<file path="src/rtl/hs32_wb_arbiter.sv">
// hs32 write-back arbiter and load scoreboard.
// Shares the banked register file's single write port between the execute
// result path (EX) and the load return path (LD), maps (bank, addr) onto the
// two bank write enables, and tracks registers with loads still in flight so
// decode can stall on read-after-write hazards.
module hs32_wb_arbiter #(
    parameter bit LD_FIXED_PRIO = 1'b0
) (
    input  logic        clk,
    input  logic        reset,

    input  logic        ex_valid_i,
    output logic        ex_ready_o,
    input  logic [3:0]  ex_addr_i,
    input  logic        ex_bank_i,
    input  logic [31:0] ex_data_i,

    input  logic        ld_valid_i,
    output logic        ld_ready_o,
    input  logic [3:0]  ld_addr_i,
    input  logic        ld_bank_i,
    input  logic [31:0] ld_data_i,

    input  logic        sb_set_i,
    input  logic [3:0]  sb_addr_i,
    input  logic        sb_bank_i,

    input  logic        q_bank_i,
    input  logic [3:0]  q1_addr_i,
    input  logic [3:0]  q2_addr_i,
    output logic        q1_busy_o,
    output logic        q2_busy_o,
    output logic        sb_err_o,

    output logic [3:0]  wp1_addr_o,
    output logic [31:0] wp1_data_o,
    output logic        wp1_we1_o,
    output logic        wp1_we2_o
);

    // Which requester won the most recent conflict.
    typedef enum logic {
        RR_EX = 1'b0,
        RR_LD = 1'b1
    } rr_t;

    // Scoreboard index: 0..15 main bank (includes unbanked r8-r15 of the
    // supervisor view), 16..23 supervisor r0-r7.
    function automatic logic [4:0] f_sb_idx(input logic bank, input logic [3:0] addr);
        return (bank && !addr[3]) ? {2'b10, addr[2:0]} : {1'b0, addr};
    endfunction

    rr_t         r_rr_last;
    logic [23:0] r_sb;
    logic        r_sb_err;
    logic        r_we1;
    logic        r_we2;
    logic [3:0]  r_addr;
    logic [31:0] r_data;

    logic        w_ex_gnt;
    logic        w_ld_gnt;
    logic        w_conflict;
    logic        w_any_gnt;
    logic        w_sel_bank;
    logic [3:0]  w_sel_addr;
    logic [31:0] w_sel_data;
    logic [4:0]  w_ld_idx;
    logic [4:0]  w_set_idx;
    logic [23:0] w_sb_next;
    logic        w_set_err;

    assign w_conflict = ex_valid_i && ld_valid_i;
    assign w_any_gnt  = w_ex_gnt || w_ld_gnt;
    assign w_ld_idx   = f_sb_idx(ld_bank_i, ld_addr_i);
    assign w_set_idx  = f_sb_idx(sb_bank_i, sb_addr_i);

    // Grant: lone requester wins; on conflict LD wins in fixed mode,
    // otherwise the side that did not win the previous conflict.
    always_comb begin
        w_ex_gnt = 1'b0;
        w_ld_gnt = 1'b0;
        if (w_conflict) begin
            if (LD_FIXED_PRIO)
                w_ld_gnt = 1'b1;
            else if (r_rr_last == RR_LD)
                w_ex_gnt = 1'b1;
            else
                w_ld_gnt = 1'b1;
        end else begin
            w_ex_gnt = ex_valid_i;
            w_ld_gnt = ld_valid_i;
        end
    end

    // Mux the granted request onto the write path.
    always_comb begin
        w_sel_bank = ex_bank_i;
        w_sel_addr = ex_addr_i;
        w_sel_data = ex_data_i;
        if (w_ld_gnt) begin
            w_sel_bank = ld_bank_i;
            w_sel_addr = ld_addr_i;
            w_sel_data = ld_data_i;
        end
    end

    // Scoreboard update: the LD clear is applied first so a same-cycle set
    // of the same entry keeps it busy (back-to-back loads to one register).
    always_comb begin
        w_sb_next = r_sb;
        if (w_ld_gnt)
            w_sb_next[w_ld_idx] = 1'b0;
        if (sb_set_i)
            w_sb_next[w_set_idx] = 1'b1;
    end

    assign w_set_err = sb_set_i && r_sb[w_set_idx] &&
                       !(w_ld_gnt && (w_ld_idx == w_set_idx));

    // Registered write port; address/data hold while idle.
    always_ff @(posedge clk or posedge reset) begin
        if (reset) begin
            r_we1  <= 1'b0;
            r_we2  <= 1'b0;
            r_addr <= 4'd0;
            r_data <= 32'd0;
        end else begin
            r_we1 <= w_any_gnt && (!w_sel_bank || w_sel_addr[3]);
            r_we2 <= w_any_gnt && w_sel_bank && !w_sel_addr[3];
            if (w_any_gnt) begin
                r_addr <= w_sel_addr;
                r_data <= w_sel_data;
            end
        end
    end

    // Round-robin history moves only when both sides competed.
    always_ff @(posedge clk or posedge reset) begin
        if (reset)
            r_rr_last <= RR_LD;
        else if (w_conflict)
            r_rr_last <= w_ld_gnt ? RR_LD : RR_EX;
    end

    // Scoreboard bits and the sticky double-set error flag.
    always_ff @(posedge clk or posedge reset) begin
        if (reset) begin
            r_sb     <= 24'd0;
            r_sb_err <= 1'b0;
        end else begin
            r_sb <= w_sb_next;
            if (w_set_err)
                r_sb_err <= 1'b1;
        end
    end

    assign ex_ready_o = w_ex_gnt;
    assign ld_ready_o = w_ld_gnt;
    assign q1_busy_o  = r_sb[f_sb_idx(q_bank_i, q1_addr_i)];
    assign q2_busy_o  = r_sb[f_sb_idx(q_bank_i, q2_addr_i)];
    assign sb_err_o   = r_sb_err;
    assign wp1_we1_o  = r_we1;
    assign wp1_we2_o  = r_we2;
    assign wp1_addr_o = r_addr;
    assign wp1_data_o = r_data;

endmodule

</file>
<file path="config.mk">
export PLATFORM = ihp-sg13g2
export DESIGN_NAME = hs32_wb_arbiter
export DESIGN_NICKNAME = d
export VERILOG_FILES = /design/src/rtl/hs32_wb_arbiter.sv
export SDC_FILE = /design/constraint.sdc
export NUM_CORES = 1
export LEC_CHECK = 0
export CORE_ASPECT_RATIO = 0.5
export CORE_MARGIN = 20
export CORE_UTILIZATION = 65
export DETAILED_ROUTE_END_ITERATION = 6
export DONT_BUFFER_PORTS = 1
export PLACE_DENSITY = 0.85
export SETUP_SLACK_MARGIN = 0.05
export SLEW_MARGIN = 20
export SYNTH_ARGS = -nofsm -noshare
export SYNTH_HDL_FRONTEND = slang
export SYNTH_SLANG_ARGS = --single-unit
</file>
<file path="constraint.sdc">
create_clock -name clk -period 2.7 [get_ports clk]
set_clock_uncertainty 0.2 [all_clocks]
set_input_delay 0.405 -clock clk [delete_from_list [all_inputs] [get_ports clk]]
set_output_delay 0.405 -clock clk [all_outputs]
set_load 0.02 [all_outputs]
</file>
== Word level (Yosys, flattened, before mapping) ==
Cells that the tools add are included.
Cells by class
  order comparisons: 6
  equality and inequality tests: 1
  multiplexer cells: 24
  bitwise operators: 3
  reductions and logical operators: 22
Operator list (number)
  $mux 24: 2
  $mux 32: 1
  $and 24x24->24: 1
  $lt 5x6->1 const B: 4
  $not 24->24: 1
  $or 24x24->24: 1
  $mux 5: 4
  $bmux 1 s5: 3
  $logic_and 1x1->1: 13
  $mux 1: 11
  $demux 1 s5: 2
  $ge 5x1->1 const B: 2
  $logic_not 1->1: 7
  $eq 5x5->1: 1
  $mux 4: 1
  $logic_or 1x1->1: 2
Storage, ports and cells
  register bits: 64
  input bits: 93

== Logic depth before layout (Yosys ltp) ==
Gate-level depths: netlist (run 1).
  word-level depth: 12
  mapped depth: 8
  depth with buffers taken out: 6

== Worst setup path before layout (run 1) ==
Ideal clock, no wire load.
  path kind: input -> output
  from: input q1_addr_i[0]
  to: output q1_busy_o
  arrival: 1.147 ns
  setup slack: 0.948 ns
  cell stages on the path: 4
  buffers on the path: 1
  path through: buf_2 mux4_1 mux2_1 mux4_1
On the way
  longest elaborated chain between the ends: 3
Ends and longest elaborated chain
  start, declared: line 29  | input logic [3:0] q1_addr_i,
  $mux 5: line 50  | return (bank && !addr[3]) ? {2'b10, addr[2:0]} : {1'b0, addr};
  $bmux 1 s5: line 160  | assign q1_busy_o = r_sb[f_sb_idx(q_bank_i, q1_addr_i)];
  $mux 1 (not written as such): line 160
  end, declared: line 31  | output logic q1_busy_o,
No other way between the ends. The select of a mux whose other input is x is not followed.

== Worst setup path in the final report (run 1) ==
  from: register r_rr_last
  to: output ld_ready_o
On the way
  longest elaborated chain between the ends: 2
Ends and longest elaborated chain
  start, declared: line 53  | rr_t r_rr_last;
  start signal, assigned: line 143  | r_rr_last <= w_ld_gnt ? RR_LD : RR_EX;
  $mux 1: line 86  | else if (r_rr_last == RR_LD)
  $mux 1: line 83  | if (w_conflict) begin
  end, declared: line 19  | output logic ld_ready_o,
No other way between the ends.

==> qor.yml, run 1 <==
clock_tree:
  htree_levels: 4
  clock_path_buffers: 2
  clock_tree.root_cell: "buf_8"
  numCtsBuffers: 17
  clock_latency_ns: 0.29
  clk_pin_slew_worst_paths_ns: 0.03
  cts.sinks: 64
  cts_setup_buffers: 0
  ctsResizeCount: 0
  cts_hold_buffers: 0
  cts_tree: "built"
floorplan:
  die-area_um2: 21200
  io_pins: 136
  die_x_um: 187
  initial_core_util: 0.703
  num_tap_cells: 0
  die_y_um: 114
  coreArea_um2: 9990
  rows: 18
logic_synthesis:
  synthCells: 416
  yosys_warnings: 1
  avgSynthCellArea_um2: 16.9
  synth_nets: 509
  netlist_area_um2: 7030
  seq_area_frac_synth: 0.446
  ys_seq_elements: 64
  yosysUniqueCellTypes: 28
worst_setup_path:
  worst-path-buf-inv: 3
  cp.required_ns: 2.10
  crit_fanout: 8
  timing.rr.start: "r_rr_last$_DFFE_PP1P_"
  crit_path_top_delay_cell: "buf_1"
  startpoint_type: "register"
  critPathLaunch: "r_rr_last$_DFFE_PP1P_"
  setup.worst_path.end: "ld_ready_o"
  crit_family: "buffers and inverters"
  reg2reg_depth: 7
  crit_type: "reg -> out"
  crit_chain: "nand2b_2 -> nand2_2 -> inv_4 -> buf_1 -> buf_1"
  cp.depth: 5
  end_kind: "primary output"
  path_common_cell: "buf_1"
  max_stage_delay_ns: 0.23
  arrival_ns: 1.17
  timing.reg2reg.setup_slack_ns: 1.15
  timing.rr.end: "wp1_data_o[4]$_DFFE_PP0P_"
global_routing:
  grt_pass1_wl_um: 22900
  grt_max_degree: 75
  gr-total-overflow: 0
  grt_antenna_before_repair: 0
  grt_use_metal4: 0.000218
  grtUsagemetal2: 0.260
  use_metal3: 0.147
  grt_pass1_vias: 3138
  grt_usage: 0.0983
  grt_busiest_layer: "Metal2"
pwr:
  p_sw_w: 0.000770
  peakVddDrop_mv: 6.71
  powerDensity_nw_per_um2: 454
  clkPwrFrac: 0.350
  p_leak_nw: 214
  p_int_w: 0.00268
  power_frac_seq: 0.527
  combinationalPowerShare: 0.123
  sw_frac_of_total: 0.223
run_status:
  violations: "max-fanout violations"
  outcome: "finished with violations"
place:
  io_buffers: 0
  place_area_um2: 6820
  gp_congestion: 0.613
  dp_slack_ns: 0.987
  dp_hpwl_um: 12100
sta:
  slew_headroom: 0.853
  hold_violations: 0
  rsz0062_at_grt: "no"
  finalCritPeriodShare: 0.658
  setup_ws_ns: 0.924
  fin_crit_ns: 1.78
  worst_pin_slew_ns: 0.369
  fin_tns_setup_ns: 0
  report.final.slew_viol_count: 0
  drv_fanout: 1
  setup_viol: 0
  timing.fmax_mhz: 563
final_layout:
  num-nets-final: 518
  mostFrequentLayoutCell: "o21ai_1"
  layout_common_cells: "84 x o21ai_1, 64 x dfrbpq_1, 41 x nand2b_1"
  antenna_cells: 0
  layout-drive-gt1-share: 0.0544
  stdcell_area_um2: 7600
  synthToLayoutAreaGrowth_pct: 8.18
drt:
  wire_per_inst_um: 36.5
  num_vias: 3214
  dr.pass1.iters: 4
  drt_iter0_drc: 240
  drt-total-wl_um: 15400
  vias_per_cell: 7.60
  remaining_drc_errors: 0
  ant_nets: 0
flow_run:
  cap_violations: 0
min_path:
  min_path_type: "in -> reg"
  min_from: "ld_data_i[15]"
-- cell families (layout without fill, tap and decap cells) --
family,count (synthesis),after routing,synth area share
flops,64,64,0.446
simple gates,109,109,0.133
mux,28,28,0.123
xor+xnor,6,6,0.0124
compound gates,128,128,0.194
buf+inv,81,88,0.0909
-- metrics by stage --
stage                util  std cells  power (W)  hold WS [ns]
floorplan               -        416    0.00214        0.0684
global placement    0.682        404    0.00221        0.0875
detailed placement  0.682        404    0.00224        0.0874
CTS                 0.757        421    0.00346        0.0118
global route        0.761        423    0.00357       0.00844
finish              0.761        423    0.00345        0.0301
-- registers in the layout, indices dropped and copies added (netlist names) --
| signal | cells |
|---|---|
| r_rr_last | 1 |
| r_sb | 24 |
| sb_err_o | 1 |
| wp1_addr_o | 4 |
| wp1_data_o | 32 |
| wp1_we1_o | 1 |
| wp1_we2_o | 1 |
-- worst register-to-register path, delay by kind of cell, from the launching register on --
| kind | cells | stage delay, ns |
|---|---|---|
| flops | 1 | 0.20 |
| compound gates | 1 | 0.12 |
| simple gates | 2 | 0.25 |
| buf+inv | 4 | 0.64 |
-- layer usage --
metal / up-vias / routed length (um)
Metal5: - / 7
Metal4: 2 / 668
Metal3: 145 / 6600
Metal2: 1514 / 8150
Metal1: 1553 / -
-- area by class of cell --
type	instances	area, um^2
flip-flops and latches	64	3140
clock buffers	17	749
multi-input cells	271	3250
fillers	392	2390
repair buffers	29	229
inverters	42	236
-- cell usage after synthesis --
library cell | n | area [um^2]
mux2_1 | 10 | 181
nor2_1 | 40 | 290
and3_1 | 1 | 12.7
xnor2_1 | 6 | 87.1
nand2_1 | 10 | 72.6
inv_2 | 1 | 7.26
inv_1 | 40 | 218
a22oi_1 | 4 | 43.4
a21oi_1 | 4 | 36.3
nand3b_1 | 4 | 50.8
nand2b_1 | 41 | 372
buf_1 | 21 | 152
o21ai_1 | 84 | 762
nand3_1 | 4 | 36.3
nor2b_2 | 2 | 25.4
nand2b_2 | 1 | 14.5
nor3_1 | 1 | 9.07
or3_1 | 1 | 12.7
nand2_2 | 1 | 10.9
inv_4 | 1 | 10.9
buf_2 | 7 | 63.5
a221oi_1 | 36 | 523
mux4_1 | 18 | 686
nor2b_1 | 2 | 18.1
buf_4 | 8 | 116
dfrbpq_1 | 64 | 3140
and2_1 | 1 | 9.07
buf_8 | 3 | 70.8
-- how the worst min path moves through the flow --
stage | to | slack, ns | cells past startpoint
global route | wp1_addr_o[3]$_DFFE_PP0P_ | 0.008 | 2
CTS | wp1_data_o[15]$_DFFE_PP0P_ | 0.01 | 2
floorplan | r_rr_last$_DFFE_PP1P_ | 0.07 | 1
global placement | r_rr_last$_DFFE_PP1P_ | 0.09 | 1
finish | wp1_data_o[15]$_DFFE_PP0P_ | 0.03 | 2
detailed placement | r_rr_last$_DFFE_PP1P_ | 0.09 | 1
-- power by group through the flow --
stage	Clock, W	Combinational, W	Sequential [W]
2_1_floorplan	0	0.000387	0.00175
3_3_place_gp	0	0.000393	0.00181
3_5_place_dp	0	0.000413	0.00182
4_1_cts	0.00122	0.000418	0.00182
5_1_grt	0.00126	0.000468	0.00184
6_report	0.00121	0.000425	0.00182
No activity file was read; power rests on OpenSTA's default activity.
==> inputs of run 2 (changes only) <==
- CORE_UTILIZATION: 65 -> 57
- PLACE_DENSITY: 0.85 -> 0.79
- clock period: 2.7 -> 1.6 ns (I/O delays scaled with it)
==> run 2 against run 1 <==
Effect of this change:
- the flow finishes with violations (negative hold slack, max-fanout violations)
- die area up 10%
- flip-flop and latch count unchanged
- global-route usage increased by 0.72 points
- largest power group unchanged
==> qor.yml, run 2 (synthesis results as in run 1) <==
drt:
  remaining_drc_errors: 0
  num_vias: 3862
  vias_per_cell: 7.19
  ant_nets: 0
  dr.pass1.iters: 4
  drt-total-wl_um: 19200
  drt_iter0_drc: 292
  metal2_length_um: 10200
  metal3_length_um: 7840
  wl_metal4_um: 1190
  wire_per_inst_um: 35.8
floorplan:
  die-area_um2: 23300
  rows: 20
  num_tap_cells: 0
  coreArea_um2: 11800
  initial_core_util: 0.594
  io_pins: 136
  die_y_um: 119
  die_x_um: 197
sta:
  fin_crit_ns: 1.52
  rsz0062_at_grt: "yes"
  setup_viol: 0
  report.final.slew_viol_count: 0
  timing.fmax_mhz: 657
  worst_pin_slew_ns: 0.372
  fin_tns_setup_ns: 0
  hold_ws_ns: -0.0447
  hold_violations: 17
  slew_headroom: 0.852
  drv_fanout: 1
  finalCritPeriodShare: 0.951
global_routing:
  grt_pass1_vias: 3651
  grt_max_degree: 75
  grt_antenna_before_repair: 0
  grt_usage: 0.105
  grt_pass1_wl_um: 27800
  gr-total-overflow: 0
final_layout:
  layout_common_cells: "104 x dlygate4sd3_1, 84 x o21ai_1, 53 x dfrbpq_1"
  mostFrequentLayoutCell: "dlygate4sd3_1"
  synthToLayoutAreaGrowth_pct: 33.9
  antenna_cells: 0
  fin_util: 0.795
  largest_register_ffs: 32
  num-nets-final: 632
  layout-drive-gt1-share: 0.0745
pwr:
  powerDensity_nw_per_um2: 654
  peakVddDrop_mv: 15.4
  finalPower_w: 0.00615
  p_leak_nw: 259
worst_setup_path:
  crit_path_top_delay_cell: "mux4_1"
  startpoint_type: "register"
  end_kind: "primary output"
  path_common_cell: "mux4_1"
  worst-path-buf-inv: 0
  cp.required_ns: 1.16
  crit_family: "multiplexers"
  max_stage_delay_ns: 0.26
  reg2reg_depth: 6
  timing.rr.end: "wp1_data_o[26]$_DFFE_PP0P_"
  crit_type: "reg -> out"
  crit_fanout: 4
  cp.depth: 3
  timing.rr.start: "r_rr_last$_DFFE_PP1P_"
  timing.reg2reg.setup_slack_ns: 0.14
  crit_chain: "mux4_1 -> mux2_1 -> mux4_1"
  arrival_ns: 1.08
min_path:
  min_to: "wp1_data_o[25]$_DFFE_PP0P_"
  whs_path_depth: 2
  min_from: "ex_valid_i"
  min_path_type: "in -> reg"
clock_tree:
  cts_tree: "built"
  clk_pin_slew_worst_paths_ns: 0.03
  clock_latency_ns: 0.29
  clock_tree.root_cell: "buf_8"
  numCtsBuffers: 17
  htree_levels: 4
  clock_path_buffers: 2
  cts.sinks: 64
run_status:
  outcome: "finished with violations"
  violations: "negative hold slack, max-fanout violations"
place:
  dp_hpwl_um: 12300
  gp_congestion: 0.624
  io_buffers: 0
flow_run:
  cap_violations: 0
## run 2: cell count changes in the layout (fill, tap and decap cells not counted), sizes merged
| cell | delta |
|---|---|
| dlygate4sd3 | +102 |
| buf | +11 |
| dlygate4sd2 | +1 |
## run 2: layout make-up
cell class                      instances  area, um^2
Fill cell                             400        2420
Multi-Input combinational cell        271        3250
Inverter                               42         238
Clock buffer                           17         749
Sequential cell                        64        3160
Timing Repair Buffer                  143        2010
## run 2: timing repair
action	CTS	global route
endpoints found under the hold margin	67	8
setup endpoints to repair	3	4
setup buffers	2	7
resized for setup	12	3
pin swaps	0	1
hold buffers	101	4
## run 2: worst max path at each step
stage	startpoint	endpoint	slack, ns
2_1_floorplan	q1_addr_i[0]	q1_busy_o	0.18
3_3_place_gp	ex_valid_i	wp1_data_o[9]$_DFFE_PP0P_	0.30
3_5_place_dp	ex_valid_i	wp1_data_o[13]$_DFFE_PP0P_	0.20
4_1_cts	ld_valid_i	ld_ready_o	0.05
5_1_grt	r_sb[22]$_DFF_PP0_	q1_busy_o	0.03
6_report	r_sb[5]$_DFF_PP0_	q1_busy_o	0.08
## run 2: where the power goes
part	switching, W	internal [W]
registers	0.000399	0.00268
logic	0.000444	0.000571
clock network	0.000561	0.00149
## run 2: stage by stage
step | cell area [um^2] | setup WS [ns] | instances
after global routing | 9410 | 0.0324 | 537
final | 9410 | 0.0777 | 537
after global placement | 6840 | 0.299 | 406
after CTS | 9280 | 0.0522 | 526
after floorplan | 7030 | 0.178 | 416
after detailed placement | 6840 | 0.201 | 406
## run 2: per-layer routing
layer   track usage  up-vias  part of all wire
Metal1            -     1786                 -
Metal2        0.287     1839              0.53
Metal3        0.152      231              0.41
Metal4     0.000585        6             0.062
Metal5            0        -            0.0016
==> inputs of run 3 (changes only) <==
- PLACE_DENSITY: 0.79 -> 0.77
==> run 3 against run 2 <==
Effect of this change:
- the flow still finishes with violations (negative hold slack, max-fanout violations)
- register-to-register slack worse by 0.07 ns
- setup slack worse by 0.012 ns
- non-clock buffer count down 12
- fmax down 0.81%
- clock power about the same
- flip-flop and latch count unchanged
- critical path type is now reg -> reg
- largest cell class unchanged
==> qor.yml, run 3 (synthesis results as in run 1) <==
clock_tree:
  cts_tree: "built"
  clock_latency_ns: 0.29
  htree_levels: 4
  clock_tree.root_cell: "buf_8"
  clock_path_buffers: 2
  cts.sinks: 64
  clk_pin_slew_worst_paths_ns: 0.03
  numCtsBuffers: 17
min_path:
  min_path_type: "in -> reg"
worst_setup_path:
  timing.reg2reg.setup_slack_ns: 0.07
  crit_fanout: 8
  end_kind: "register"
  worst-path-buf-inv: 3
  arrival_ns: 1.51
  crit_chain: "nand2b_2 -> buf_1 -> buf_1 -> nor2_1 -> a221oi_1 -> dlygate4sd3_1"
  crit_type: "reg -> reg"
  cp.required_ns: 1.57
  crit_path_top_delay_cell: "dlygate4sd3_1"
  crit_family: "buffers and inverters"
  max_stage_delay_ns: 0.41
  startpoint_type: "register"
  path_common_cell: "buf_1"
global_routing:
  grt_pass1_wl_um: 27400
  grt_antenna_before_repair: 0
  gr-total-overflow: 0
  grt_max_degree: 41
  grt_pass1_vias: 3657
  grt_usage: 0.104
sta:
  hold_ws_ns: -0.0621
  slew_headroom: 0.853
  report.final.slew_viol_count: 0
  fin_tns_setup_ns: 0
  fin_crit_ns: 1.53
  drv_fanout: 1
  setup_viol: 0
  hold_violations: 1
  finalCritPeriodShare: 0.959
  worst_pin_slew_ns: 0.370
  timing.fmax_mhz: 652
  rsz0062_at_grt: "yes"
final_layout:
  antenna_cells: 0
  fillCellCount: 425
  largest_register_ffs: 32
  num-nets-final: 620
  layout-drive-gt1-share: 0.0933
  synthToLayoutAreaGrowth_pct: 30.7
  stdcell_area_um2: 9180
  mostFrequentLayoutCell: "dlygate4sd3_1"
  layout_common_cells: "89 x dlygate4sd3_1, 84 x o21ai_1, 49 x dfrbpq_1"
  fin_util: 0.776
pwr:
  p_leak_nw: 264
  powerDensity_nw_per_um2: 670
  finalPower_w: 0.00615
  peakVddDrop_mv: 6.62
drt:
  remaining_drc_errors: 0
  wire_per_inst_um: 35.5
  ant_nets: 0
  num_vias: 3776
  drt-total-wl_um: 18600
  dr.pass1.iters: 4
  vias_per_cell: 7.19
  drt_iter0_drc: 343
floorplan:
  initial_core_util: 0.594
  die-area_um2: 23300
  io_pins: 136
  coreArea_um2: 11800
  num_tap_cells: 0
  rows: 20
  die_x_um: 197
  die_y_um: 119
flow_run:
  cap_violations: 0
place:
  dp_hpwl_um: 12300
  place_area_um2: 6830
  gp_congestion: 0.610
  io_buffers: 0
run_status:
  violations: "negative hold slack, max-fanout violations"
  outcome: "finished with violations"
==> run 3: routing by layer <==
layer | global-route usage | up-vias | wire, um
Metal1 | - | 1767 | -
Metal2 | 0.281 | 1808 | 9700
Metal3 | 0.148 | 197 | 7540
Metal4 | 0.00429 | 4 | 1340
Metal5 | 0 | - | 66
==> run 3: cell type report <==
| type | instances | area (um^2) | area share |
|---|---|---|---|
| Timing Repair Buffer | 131 | 1780 | 0.194 |
| Sequential cell | 64 | 3160 | 0.344 |
| Multi-Input combinational cell | 271 | 3250 | 0.354 |
| Clock buffer | 17 | 749 | 0.0816 |
| Inverter | 42 | 238 | 0.0259 |
==> run 3: worst register-to-register path, stage delays in order (launching register included) <==
cell and delay, ns:
dfrbpq_1 0.20, nand2b_2 0.12, buf_1 0.11, buf_1 0.19, nor2_1 0.08, a221oi_1 0.12, dlygate4sd3_1 0.41
==> run 3: report_power, final <==
part           switching, W  total (W)  internal [W]
combinational      0.000452    0.00103      0.000578
clock              0.000556    0.00205       0.00149
sequential         0.000384    0.00307       0.00269
==> run 3: final timing paths <==
kind                       depth (start not counted)                  start                    endpoint
hold / removal                                     2             ex_valid_i  wp1_data_o[26]$_DFFE_PP0P_
min in group asynchronous                          2                  reset          r_sb[22]$_DFF_PP0_
setup / recovery                                   6  r_rr_last$_DFFE_PP1P_   wp1_data_o[1]$_DFFE_PP0P_
max in group asynchronous                          4                  reset   wp1_data_o[7]$_DFFE_PP0P_
hold reg to reg                                    1  r_rr_last$_DFFE_PP1P_       r_rr_last$_DFFE_PP1P_
setup reg to reg                                   6  r_rr_last$_DFFE_PP1P_   wp1_data_o[1]$_DFFE_PP0P_
==> run 3: timing repair <==
action | CTS | global route
hold buffers | 89 | 1
pin swaps | 0 | 1
setup buffers | 0 | 10
endpoints found under the hold margin | 67 | 1
setup endpoints to repair | 3 | 19
resized for setup | 4 | 18
==> run 3: metrics by stage <==
step	worst slack, ns	std cells
2_1_floorplan	0.178	416
3_3_place_gp	0.252	403
3_5_place_dp	0.166	403
4_1_cts	0.0428	509
5_1_grt	0.0255	525
6_report	0.0654	525
